[config.mk]
export PLATFORM = asap7
export DESIGN_NAME = sqrt_issue_scheduler
export DESIGN_NICKNAME = d
export VERILOG_FILES = /design/src/rtl/sqrt_issue_scheduler_pkg.sv /design/src/rtl/sqrt_issue_scheduler_rr_arbiter.sv /design/src/rtl/sqrt_issue_scheduler.sv
export SDC_FILE = /design/constraint.sdc
export NUM_CORES = 1
export LEC_CHECK = 0
export CORE_MARGIN = 2
export CORE_UTILIZATION = 49
export CORNER = BC
export CTS_CLUSTER_DIAMETER = 20
export DETAILED_ROUTE_END_ITERATION = 8
export DONT_BUFFER_PORTS = 1
export GPL_TIMING_DRIVEN = 0
export PLACE_DENSITY = 0.63
export SKIP_CTS_REPAIR_TIMING = 1
export SYNTH_ARGS = -nofsm -noshare
export SYNTH_HDL_FRONTEND = slang
export SYNTH_HIERARCHICAL = 1
export SYNTH_MINIMUM_KEEP_SIZE = 0
export SYNTH_SLANG_ARGS = --single-unit
[constraint.sdc]
# times in ps, capacitances in fF
create_clock -name clk -period 896 [get_ports clk]
set_input_delay 134.4 -clock clk [delete_from_list [all_inputs] [get_ports clk]]
set_output_delay 134.4 -clock clk [all_outputs]
set_load 2 [all_outputs]
[src/rtl/sqrt_issue_scheduler_pkg.sv]
// Shared types and constants for the square-root issue scheduler.
// Ids are stored at their widest size (up to 8 requesters) and narrowed at the top.
package sqrt_issue_scheduler_pkg;

   localparam int unsigned WORD_W   = 32;
   localparam int unsigned MAX_ID_W = 3;

   function automatic int unsigned id_w(input int unsigned nreq);
      return (nreq > 1) ? $clog2(nreq) : 1;
   endfunction

   typedef struct packed {
      logic                valid;
      logic [MAX_ID_W-1:0] id;
   } tag_t;

   typedef struct packed {
      logic [WORD_W-1:0]   data;
      logic [MAX_ID_W-1:0] id;
   } res_t;

endpackage

[src/rtl/sqrt_issue_scheduler_rr_arbiter.sv]
// Round-robin arbiter: combinational one-hot grant, search starts at the rr pointer.
// The pointer moves past the winner only when a grant is actually issued.
module sqrt_issue_scheduler_rr_arbiter #(
   parameter int unsigned NREQ = 4
) (
   input  logic                    clk,
   input  logic                    rst_n,
   input  logic [NREQ-1:0]         req,
   input  logic                    enable,
   output logic [NREQ-1:0]         gnt,
   output logic [$clog2(NREQ)-1:0] idx
);

   localparam int unsigned ID_W = $clog2(NREQ);

   logic [ID_W-1:0] ptr_q, ptr_d;
   logic [ID_W-1:0] cand;
   logic            found;

   always_comb begin
      gnt   = '0;
      idx   = '0;
      cand  = '0;
      found = 1'b0;
      for (int unsigned k = 0; k < NREQ; k++) begin
         cand = ID_W'((32'(ptr_q) + k) % NREQ);
         if (enable && !found && req[cand]) begin
            found     = 1'b1;
            gnt[cand] = 1'b1;
            idx       = cand;
         end
      end
      ptr_d = ptr_q;
      if (found) begin
         ptr_d = (32'(idx) == NREQ - 1) ? '0 : idx + ID_W'(1);
      end
   end

   always_ff @(posedge clk or negedge rst_n) begin
      if (!rst_n) begin
         ptr_q <= '0;
      end else begin
         ptr_q <= ptr_d;
      end
   end

endmodule

[src/rtl/sqrt_issue_scheduler.sv]
// Shares one free-running square-root pipeline between NREQ requesters.
// Credits bound issued-but-unpopped results to FIFO_DEPTH, so FIFO writes are never qualified.
module sqrt_issue_scheduler
   import sqrt_issue_scheduler_pkg::*;
#(
   parameter int unsigned NREQ       = 4,
   parameter int unsigned PIPE_LAT   = 5,
   parameter int unsigned FIFO_DEPTH = 8
) (
   input  logic                     clk,
   input  logic                     rst_n,
   input  logic [NREQ-1:0]          req,
   input  logic [WORD_W*NREQ-1:0]   req_data,
   output logic [NREQ-1:0]          gnt,
   output logic [WORD_W-1:0]        ar_in_s,
   input  logic [WORD_W-1:0]        ar_sqrt,
   output logic                     res_valid,
   input  logic                     res_ready,
   output logic [WORD_W-1:0]        res_data,
   output logic [$clog2(NREQ)-1:0]  res_id,
   output logic                     busy
);

   localparam int unsigned ID_W  = $clog2(NREQ);
   localparam int unsigned PTR_W = $clog2(FIFO_DEPTH);
   localparam int unsigned CNT_W = PTR_W + 1;

   logic [ID_W-1:0]   gnt_idx;
   logic              issue, push, pop, any_inflight;
   logic [WORD_W-1:0] sel_data;
   logic [CNT_W-1:0]  credits_q, occ_q;
   logic [PTR_W-1:0]  wptr_q, rptr_q;
   tag_t              tag_q [PIPE_LAT];
   res_t              mem_q [FIFO_DEPTH];
   res_t              head;

   // Reset gates the enable so no grant is seen while rst_n is low.
   sqrt_issue_scheduler_rr_arbiter #(
      .NREQ(NREQ)
   ) u_arb (
      .clk   (clk),
      .rst_n (rst_n),
      .req   (req),
      .enable(rst_n && (credits_q != '0)),
      .gnt   (gnt),
      .idx   (gnt_idx)
   );

   assign issue = |gnt;
   assign push  = tag_q[PIPE_LAT-1].valid;
   assign pop   = res_valid & res_ready;

   always_comb begin
      sel_data = '0;
      for (int i = 0; i < int'(NREQ); i++) begin
         if (gnt[i]) sel_data = req_data[WORD_W*i +: WORD_W];
      end
      any_inflight = 1'b0;
      for (int s = 0; s < int'(PIPE_LAT); s++) begin
         any_inflight = any_inflight | tag_q[s].valid;
      end
   end

   always_ff @(posedge clk or negedge rst_n) begin
      if (!rst_n) begin
         ar_in_s   <= '0;
         credits_q <= CNT_W'(FIFO_DEPTH);
         for (int s = 0; s < int'(PIPE_LAT); s++) tag_q[s] <= '0;
      end else begin
         if (issue) ar_in_s <= sel_data;
         tag_q[0] <= '{valid: issue, id: MAX_ID_W'(gnt_idx)};
         for (int s = 1; s < int'(PIPE_LAT); s++) tag_q[s] <= tag_q[s-1];
         case ({issue, pop})
            2'b10:   credits_q <= credits_q - CNT_W'(1);
            2'b01:   credits_q <= credits_q + CNT_W'(1);
            default: credits_q <= credits_q;
         endcase
      end
   end

   // Storage carries no reset; occupancy alone decides what is valid.
   always_ff @(posedge clk) begin
      if (push) mem_q[wptr_q] <= '{data: ar_sqrt, id: tag_q[PIPE_LAT-1].id};
   end

   always_ff @(posedge clk or negedge rst_n) begin
      if (!rst_n) begin
         wptr_q <= '0;
         rptr_q <= '0;
         occ_q  <= '0;
      end else begin
         if (push) wptr_q <= wptr_q + PTR_W'(1);
         if (pop)  rptr_q <= rptr_q + PTR_W'(1);
         case ({push, pop})
            2'b10:   occ_q <= occ_q + CNT_W'(1);
            2'b01:   occ_q <= occ_q - CNT_W'(1);
            default: occ_q <= occ_q;
         endcase
      end
   end

   assign head      = mem_q[rptr_q];
   assign res_valid = (occ_q != '0);
   assign res_data  = head.data;
   assign res_id    = ID_W'(head.id);
   assign busy      = any_inflight | res_valid;

endmodule

==> results_dict.tcl, run 1 <==
set metrics [dict create \
    synth_top_cells_by_count "DFFHQNx1_ASAP7_75t_R (272), AO21x1_ASAP7_75t_R (247), INVx1_ASAP7_75t_R (205)" \
    final.period_utilization_pct 55.6 \
    numCtsBuffers 19 \
    flow.area_growth_from_synthesis_pct 6.48 \
    fp.dieArea_um2 684 \
    max_cap_viol_count 0 \
    grt_start_max_net_pins 65 \
    critical_path_peak_fanout 64 \
    synthesis.instances 1875 \
    row_count 81 \
    actual_transition_at_the_worst_max_transition_pin_ps 99.2 \
    portBuffers 0 \
    yosysUniqueCellTypes 41 \
    drtIter0Drc 425 \
    global_route_wire_length_before_repair_um 9120 \
    clk_pin_slew_ps 24 \
    yosys.area.top_type "DFFHQNx1_ASAP7_75t_R" \
    initial_util_pct 49.8 \
    fin_nets 2126 \
    outcome "finished clean" \
    vias 17044 \
    timing.final.max_slew_violations 0 \
    die_width_um 26.2 \
    arrival_ps 364 \
    synth-warning-count 33 \
    synth.area.top_cells "DFFHQNx1_ASAP7_75t_R (33%), DFFASRHQNx1_ASAP7_75t_R (9.9%), AO21x1_ASAP7_75t_R (9.0%)" \
    grt_pass1_vias 15082 \
    drt-pass1-iter-count 4 \
    final.setup_skew_ps 12.2 \
    max_freq_mhz 2010 \
    clock_tree.root_cell "BUFx8_ASAP7_75t_R" \
    drtAntennaViolNets 0 \
    startpoint_type "input port" \
    worst_hold_path_startpoint "tag_q[19]$_DFF_PN0_" \
    startpoint "rst_n" \
    worst_setup_slack_post_dpl_ps 381 \
    final.min_clock_period_ps 498 \
    detailedPlacementHpwl_um 4610 \
    worstPathRequired_ps 762 \
    rsz0062_at_grt "false" \
    drt-wirelength-per-cell_um 2.99 \
    worst_setup_path_end_kind "primary output" \
    remaining_drc_errors 0 \
    criticalPathCategory "in2out" \
    die-height_um 26.2 \
    finalWeightedCongestion 0.604 \
    sink_count_of_the_clock_tree 335 \
    post_synth.cell_area_avg_um2 0.128 \
    fin_setup_tns_ps 0 \
    number_of_flip_flops_and_latches_in_the_synthesized_netlist 335 \
    yosys_most_used_dff "DFFHQNx1_ASAP7_75t_R" \
    tritoncts_clock_tree "done" \
    globalRouteOverflowTotal 0 \
    critical_path.reg2reg.startpoint "credits_q[0]$_DFFE_PN0P_" \
    boundaryPins 239 \
    floorplan.core_area_um2 483 \
    htree_levels 1 \
    setup_violations 0 \
    fraction_of_layout_cells_with_a_size_suffix_above_1_pct 26.9 \
    slew_headroom_pct 69.0 \
    synth_area_um2 240 \
    clk-insertion-delay-late_ps 74 \
    total_global_routing_track_utilization_pct 10.8 \
    synth_most_common_cell "DFFHQNx1_ASAP7_75t_R" \
    worstHoldPathType "reg2reg" \
    postSynth.asyncResetShare_pct 18.8 \
    hold_violations 0 \
    clock_path_buffers 3 \
    routed_wirelength_um 6370 \
    drt-vias-per-instance 7.99 \
    finalWorstSetupSlack_ps 398 \
    antennaDiodeCount 0 \
    synthDominantCellAreaShare_pct 33.0 \
    synth_sequential_area_ratio_pct 42.9 \
]
==> logic make-up after synthesis <==
logic type,Yosys count,share of synthesized area [%]
buffers and inverters,355,9.11
xor gates and xnor gates,13,0.873
and+or+nand+nor,528,19.4
AOI/OAI and AO/OA,640,27.5
adders and majority gates,2,0.170
DFF,335,42.9
other,2,0.0364
==> critical path, cell delays in order <==
cell and delay [ps]:
INVx1_ASAP7_75t_R 21, AOI21x1_ASAP7_75t_R 9, BUFx3_ASAP7_75t_R 19, AND2x2_ASAP7_75t_R 20, OA211x2_ASAP7_75t_R 27, AO21x1_ASAP7_75t_R 22
AND4x1_ASAP7_75t_R 17, AO211x2_ASAP7_75t_R 21, INVx1_ASAP7_75t_R 11, AND2x2_ASAP7_75t_R 29
==> cells in the final DEF, fill, tap and decap left out, drive strengths merged <==
cell,instances
AND2,12
AND3,39
AND4,6
AO21,260
AO211,1
AO22,1
AO221,33
AO222,1
AO32,2
AOI21,35
AOI22,1
BUF,172
CKINVDC,1
DFFASRHQN,63
DFFHQN,272
FA,2
INV,216
NAND2,192
NAND3,1
NOR2,195
OA21,162
OA211,108
OAI21,35
OAI22,1
OR2,33
OR3,43
OR4,6
OR5,1
TIEHI,63
XNOR2,10
XOR2,3
==> final cells by class <==
type,instances,area (um2)
Clock buffer,26,7.16
Tie cell,63,2.76
Tap cell,162,4.72
Buffer,146,12.7
Multi-Input combinational cell,1183,115
Sequential cell,335,103
Clock inverter,8,1.04
Fill cell,2548,227
Inverter,209,9.20
==> state kept, by name, summed over array words and instances, names as in the netlist <==
| name | cells |
|---|---|
| ar_in_s | 32 |
| rptr_q | 3 |
| credits_q | 4 |
| wptr_q | 3 |
| push | 1 |
| tag_q | 14 |
| u_arb/ptr_q | 2 |
| mem_q | 272 |
| occ_q | 4 |
==> final timing paths <==
| path | endpoint | slack (ps) | cells past startpoint |
|---|---|---|---|
| min in group asynchronous | ar_in_s[1]$_DFFE_PN0P_ | 48 | 0 |
| max reg2reg | credits_q[2]$_DFFE_PN0P_ | 472 | 18 |
| min | tag_q[15]$_DFF_PN0_ | 24 | 1 |
| max in group asynchronous | credits_q[3]$_DFFE_PN1P_ | 798 | 0 |
| min reg2reg | tag_q[15]$_DFF_PN0_ | 24 | 1 |
| max | gnt[1] | 398 | 10 |
==> metrics by stage <==
step / hold slack [ps] / instance area, um2 / cells / utilization, %
4_1_cts: 25.9 / 256 / 2132 / 53.0
3_3_place_gp: 31.2 / 248 / 2098 / 51.3
3_5_place_dp: 31.2 / 248 / 2098 / 51.3
6_report: 23.6 / 256 / 2132 / 53.0
2_1_floorplan: 30.8 / 243 / 1936 / -
5_1_grt: 23.2 / 256 / 2132 / 53.0
==> routing by layer <==
layer | routed length [um] | vias to the layer above | GRT usage [%]
M7 | 0 | - | 0
M6 | 1 | 6 | 0
M5 | 320 | 10 | 2.99
M4 | 886 | 213 | 5.50
M3 | 2780 | 1144 | 20.2
M2 | 2390 | 9362 | 24.4
M1 | - | 6309 | -
Power of run 1 is not shown: default switching activity piles up to over one toggle a cycle in this logic, so the estimate is an artifact.
==> inputs of run 2 (changes only) <==
Settings changed: PLACE_DENSITY 0.63 to 0.66.
Clock period 896 ps to 420 ps, I/O delays scaled along.
==> run 2 against run 1 <==
Effect of this change:
- sequential cell count is the same
- first-iteration DRC count shrank 0.71%
- utilization grew 0.84 points
- design area grew 1.6%
- global-route usage shrank 0.15 points
- register-to-register slack lost 460 ps
- clock skew shrank 5.9 ps
- non-clock buffer count grew 69
- cell count grew 3.1%
- critical path depth grew 8
- count of clock-buffer cells in the layout grew 2
==> results_dict.tcl, run 2 (synthesized netlist as in run 1, its figures left out) <==
set metrics [dict create \
    actual_transition_at_the_worst_max_transition_pin_ps 267 \
    outcome "finished clean" \
    fraction_of_layout_cells_with_a_size_suffix_above_1_pct 29.5 \
    remaining_drc_errors 0 \
    portBuffers 0 \
    max_freq_mhz 2440 \
    detailedPlacementHpwl_um 4570 \
    hold_violations 0 \
    worstHoldPathType "in2reg" \
    layout_commonest_cell "DFFHQNx1_ASAP7_75t_R" \
    rsz0062_at_grt "false" \
    power.density_mw_per_mm2 31400 \
    timing.final.max_slew_violations 0 \
    finalWeightedCongestion 0.613 \
    htree_levels 1 \
    clock_tree.root_cell "BUFx8_ASAP7_75t_R" \
    worstRegToRegCells 18 \
    globalRouteOverflowTotal 0 \
    grt_pass1_vias 15108 \
    boundaryPins 239 \
    fin_nets 2195 \
    sink_count_of_the_clock_tree 335 \
    most_frequent_cells_in_the_layout "DFFHQNx1_ASAP7_75t_R (272), AO21x1_ASAP7_75t_R (245), INVx1_ASAP7_75t_R (204)" \
    critical_path_peak_fanout 7 \
    global_route_wire_length_before_repair_um 9060 \
    clk-insertion-delay-late_ps 68 \
    fin_setup_tns_ps 0 \
    finalHoldWorstSlack_ps 9.67 \
    antennaDiodeCount 0 \
    regMostFlops "mem_q" \
    tritoncts_clock_tree "done" \
    largest_register_ffs 272 \
    criticalPathCategory "reg2reg" \
    filler_cell_count 2553 \
    setup_violations 0 \
    fp.dieArea_um2 684 \
    routed_wirelength_um 6340 \
    vias 17292 \
    drt-vias-per-instance 7.86 \
    final.min_clock_period_ps 410 \
    worstPathRequired_ps 476 \
    clock_path_buffers 3 \
    clk_pin_slew_ps 16 \
    whs_path_depth 2 \
    area.sequential_um2 103 \
    grt_start_max_net_pins 65 \
    max_cap_viol_count 0 \
    row_count 81 \
    final.setup_skew_ps 6.31 \
    floorplan.core_area_um2 483 \
    static-leakage-power_uw 0.153 \
    drtAntennaViolNets 0 \
    peak_ir_drop_on_the_vdd_network_mv 12.2 \
    worst_setup_path_end_kind "flip-flop" \
    die_width_um 26.2 \
    slew_headroom_pct 16.6 \
    biggestRegsByFlops "mem_q x272, ar_in_s x32, tag_q x14" \
    final.period_utilization_pct 97.6 \
    drt-wirelength-per-cell_um 2.88 \
    total_global_routing_track_utilization_pct 10.6 \
    multi_input_comb_area_um2 115 \
    die-height_um 26.2 \
    startpoint_type "flip-flop" \
    numCtsBuffers 19 \
    initial_util_pct 49.8 \
    flow.area_growth_from_synthesis_pct 8.17 \
    drt-pass1-iter-count 4 \
    arrival_ps 465 \
    drtIter0Drc 422 \
]
## run 2: cell count changes in the layout (fill, tap and decap cells not counted), moves of 2 or more
cell                delta
AO21x2_ASAP7_75t_R     +2
AO21x1_ASAP7_75t_R     -2
BUFx2_ASAP7_75t_R     +70
BUFx4f_ASAP7_75t_R     +2
BUFx12_ASAP7_75t_R     -2
## run 2: through the flow
step,worst slack [ps],std cells,cell area (um2),total power (uW),utilization [%]
finish,10.2,2199,260,8170,53.9
detailed placement,-20.9,2098,248,7280,51.3
global route,0.645,2199,260,8440,53.9
global placement,-18.8,2098,248,7240,51.3
floorplan,25.1,1936,243,6730,-
CTS,-1.02,2130,255,8140,52.8
## run 2: path summary, 6_finish.rpt
path	start	end	slack, ps
max in group asynchronous	rst_n	push$_DFF_PN0_	331
min in group asynchronous	rst_n	credits_q[3]$_DFFE_PN1P_	12
worst max register to register	credits_q[1]$_DFFE_PN0P_	credits_q[2]$_DFFE_PN0P_	10
worst min register to register	tag_q[13]$_DFF_PN0_	tag_q[9]$_DFF_PN0_	28
worst min-delay path	req_data[122]	ar_in_s[26]$_DFFE_PN0P_	10
worst max-delay path	credits_q[1]$_DFFE_PN0P_	credits_q[2]$_DFFE_PN0P_	10
## run 2: final cells by class
cell class / count / share of cell area [%]
plain buffers: 146 / 4.88
clock buffers: 28 / 2.59
clock inverters: 4 / 0.140
inverters: 209 / 3.54
multi-input cells: 1183 / 44.4
flip-flops and latches: 335 / 39.7
well taps: 162 / 1.82
tie cells: 63 / 1.06
repair buffers: 69 / 1.94
## run 2: critical path, stage by stage, from the launching register on
cell	delay, ps
DFFASRHQNx1_ASAP7_75t_R	49
AND3x2_ASAP7_75t_R	27
AOI21x1_ASAP7_75t_R	8
BUFx3_ASAP7_75t_R	19
AND2x2_ASAP7_75t_R	20
OA211x2_ASAP7_75t_R	26
AO21x2_ASAP7_75t_R	21
AO221x1_ASAP7_75t_R	21
OA21x2_ASAP7_75t_R	14
BUFx6f_ASAP7_75t_R	14
AND2x2_ASAP7_75t_R	20
NOR2x1_ASAP7_75t_R	12
AND2x4_ASAP7_75t_R	20
INVx2_ASAP7_75t_R	11
OR3x2_ASAP7_75t_R	30
FAx1_ASAP7_75t_R	24
OR4x1_ASAP7_75t_R	17
OA21x2_ASAP7_75t_R	16
XOR2x2_ASAP7_75t_R	24
## run 2: per-layer routing
| layer | routed length (um) | global-route usage [%] | vias up |
|---|---|---|---|
| M5 | 284 | 3.08 | 2 |
| M1 | - | - | 6446 |
| M7 | 0 | 0 | - |
| M2 | 2300 | 23.4 | 9479 |
| M3 | 2880 | 20.1 | 1184 |
| M6 | 0 | 0 | 0 |
| M4 | 867 | 5.81 | 181 |
## run 2: report_power, final
part	switching, uW	internal, uW
combinational	2250	2310
clock	430	446
sequential	427	2320
total	3100	5070
Power figures use the tool's default switching activity.
==> inputs of run 3 (changes only) <==
Settings changed: PLACE_DENSITY 0.66 to 0.63.
Clock period 420 ps to 532 ps, I/O delays scaled along.
==> run 3 against run 2 <==
Effect of this change:
- clock skew is 6.0 ps higher
- die area did not move
- sequential share of layout area is 0.61 points higher
- sequential power down 21%
- largest cell class unchanged
- worst hold slack got worse by 3.8 ps
==> results_dict.tcl, run 3 (synthesized netlist as in run 1, its figures left out) <==
set metrics [dict create \
    outcome "finished clean" \
    grt_start_max_net_pins 65 \
    tritoncts_clock_tree "done" \
    critical_path_peak_fanout 8 \
    die_width_um 26.2 \
    grt_pass1_vias 15082 \
    report.power.total_uw 6490 \
    globalRouteOverflowTotal 0 \
    peak_ir_drop_on_the_vdd_network_mv 10.3 \
    detailroute.wirelength.m4_um 880 \
    flow.area_growth_from_synthesis_pct 6.54 \
    area.sequential_um2 103 \
    whs_path_depth 1 \
    dr_wl_m3_um 2810 \
    floorplan.core_area_um2 483 \
    setup_violations 0 \
    rsz0062_at_grt "false" \
    drtIter0Drc 406 \
    htree_levels 1 \
    drt-pass1-iter-count 4 \
    clock_tree.root_cell "BUFx8_ASAP7_75t_R" \
    max_freq_mhz 2360 \
    postPlaceCellArea_um2 248 \
    criticalPathCategory "reg2reg" \
    worstPathRequired_ps 595 \
    power.density_mw_per_mm2 25300 \
    finalWorstSetupSlack_ps 108 \
    hold_violations 0 \
    routed_wirelength_um 6400 \
    layout_commonest_cell "DFFHQNx1_ASAP7_75t_R" \
    vias 17094 \
    cp_cell_sequence "AND3x1, AOI21x1, BUFx3, AND2x2, OA211x2, AO21x1, AO221x1, OA21x2, BUFx6f, AND2x2, NOR2x1, AND2x4, INVx2, OR3x2, FAx1, OR4x1, OA21x2, XOR2x2" \
    total_global_routing_track_utilization_pct 10.8 \
    final.min_clock_period_ps 424 \
    fraction_of_layout_cells_with_a_size_suffix_above_1_pct 27.0 \
    actual_transition_at_the_worst_max_transition_pin_ps 172 \
    remaining_drc_errors 0 \
    fin_setup_tns_ps 0 \
    timing.final.max_slew_violations 0 \
    multi_input_comb_area_um2 115 \
    drtAntennaViolNets 0 \
    die-height_um 26.2 \
    arrival_ps 487 \
    drt-vias-per-instance 8.01 \
    final_area_um2 256 \
    max_cap_viol_count 0 \
    global_route_wire_length_before_repair_um 9120 \
    boundaryPins 239 \
    max_stage_delay_ps 53 \
    startpoint_type "flip-flop" \
    row_count 81 \
    final.period_utilization_pct 79.7 \
    biggestRegsByFlops "mem_q x272, ar_in_s x32, tag_q x14" \
    fin_nets 2128 \
    cpMaxStageDelayCell "DFFASRHQNx1_ASAP7_75t_R" \
    static-leakage-power_uw 0.151 \
    drt-wirelength-per-cell_um 3.00 \
    worstRegToRegCells 18 \
    filler_cell_count 2546 \
    initial_util_pct 49.8 \
    worst_setup_path_end_kind "flip-flop" \
    regMostFlops "mem_q" \
    most_frequent_cells_in_the_layout "DFFHQNx1_ASAP7_75t_R (272), AO21x1_ASAP7_75t_R (247), INVx1_ASAP7_75t_R (205)" \
    sink_count_of_the_clock_tree 335 \
    clk_pin_slew_ps 26 \
    detail_route.wirelength.m2_um 2390 \
    antennaDiodeCount 0 \
    worstHoldPathType "in2reg" \
    clk-insertion-delay-late_ps 74 \
    worst_setup_slack_post_dpl_ps 71.2 \
    finalWeightedCongestion 0.604 \
    slew_headroom_pct 46.4 \
    final.setup_skew_ps 12.3 \
    portBuffers 0 \
    finalHoldWorstSlack_ps 5.91 \
    detailedPlacementHpwl_um 4610 \
    clock_path_buffers 3 \
    numCtsBuffers 19 \
    largest_register_ffs 272 \
    fp.dieArea_um2 684 \
]
[run 3: cell count changes in the layout (fill, tap and decap cells not counted), moves of 2 or more]
cell / change
AO21x1_ASAP7_75t_R: +2
AO21x2_ASAP7_75t_R: -2
BUFx12_ASAP7_75t_R: +2
BUFx2_ASAP7_75t_R: -68
BUFx4f_ASAP7_75t_R: -2
[run 3: worst paths after layout]
check / from / endpoint / slack (ps)
max: credits_q[0]$_DFFE_PN0P_ / credits_q[2]$_DFFE_PN0P_ / 108
min: ar_sqrt[0] / mem_q[6][2]$_DFFE_PP_ / 6
max reg2reg: credits_q[0]$_DFFE_PN0P_ / credits_q[2]$_DFFE_PN0P_ / 108
min reg2reg: tag_q[19]$_DFF_PN0_ / tag_q[15]$_DFF_PN0_ / 24
max in group asynchronous: rst_n / tag_q[0]$_DFF_PN0_ / 456
min in group asynchronous: rst_n / tag_q[19]$_DFF_PN0_ / 17
[run 3: power breakdown]
group          internal (uW)  total [uW]  leakage, uW  switching, uW
logic                   1810        3570       0.0938           1760
clock network            393         755      0.00782            362
registers               1830        2160       0.0493            336
[run 3: stage by stage]
stage | instances | utilization (%)
3_5_place_dp | 2098 | 51.3
6_report | 2134 | 53.0
5_1_grt | 2134 | 53.0
4_1_cts | 2132 | 53.0
2_1_floorplan | 1936 | -
3_3_place_gp | 2098 | 51.3
[run 3: final cells by class]
class / instances / area share, %
buffer: 146 / 4.96
clock buffer: 26 / 2.79
clock inverter: 8 / 0.404
inverter: 209 / 3.59
multi-input combinational: 1183 / 45.0
sequential: 335 / 40.3
tap: 162 / 1.84
tie: 63 / 1.08
timing repair buffer: 2 / 0.0569
[run 3: worst max-delay path: cells and delay by family, from the launching register on]
family / cells / cell delay, ps
buffers and inverters: 3 / 44
adder cells (fa/ha/maj): 1 / 23
flip-flops: 1 / 53
AO/OA/AOI/OAI: 6 / 111
AND/OR/NAND/NOR: 7 / 155
XOR/XNOR: 1 / 23
[run 3: layer usage]
metal  vias to the layer above  track usage (%)
M1                        6313                -
M2                        9375             24.4
M3                        1188             20.2
M4                         208             5.50
M5                           6             2.99
M6                           4                0
M7                           -                0
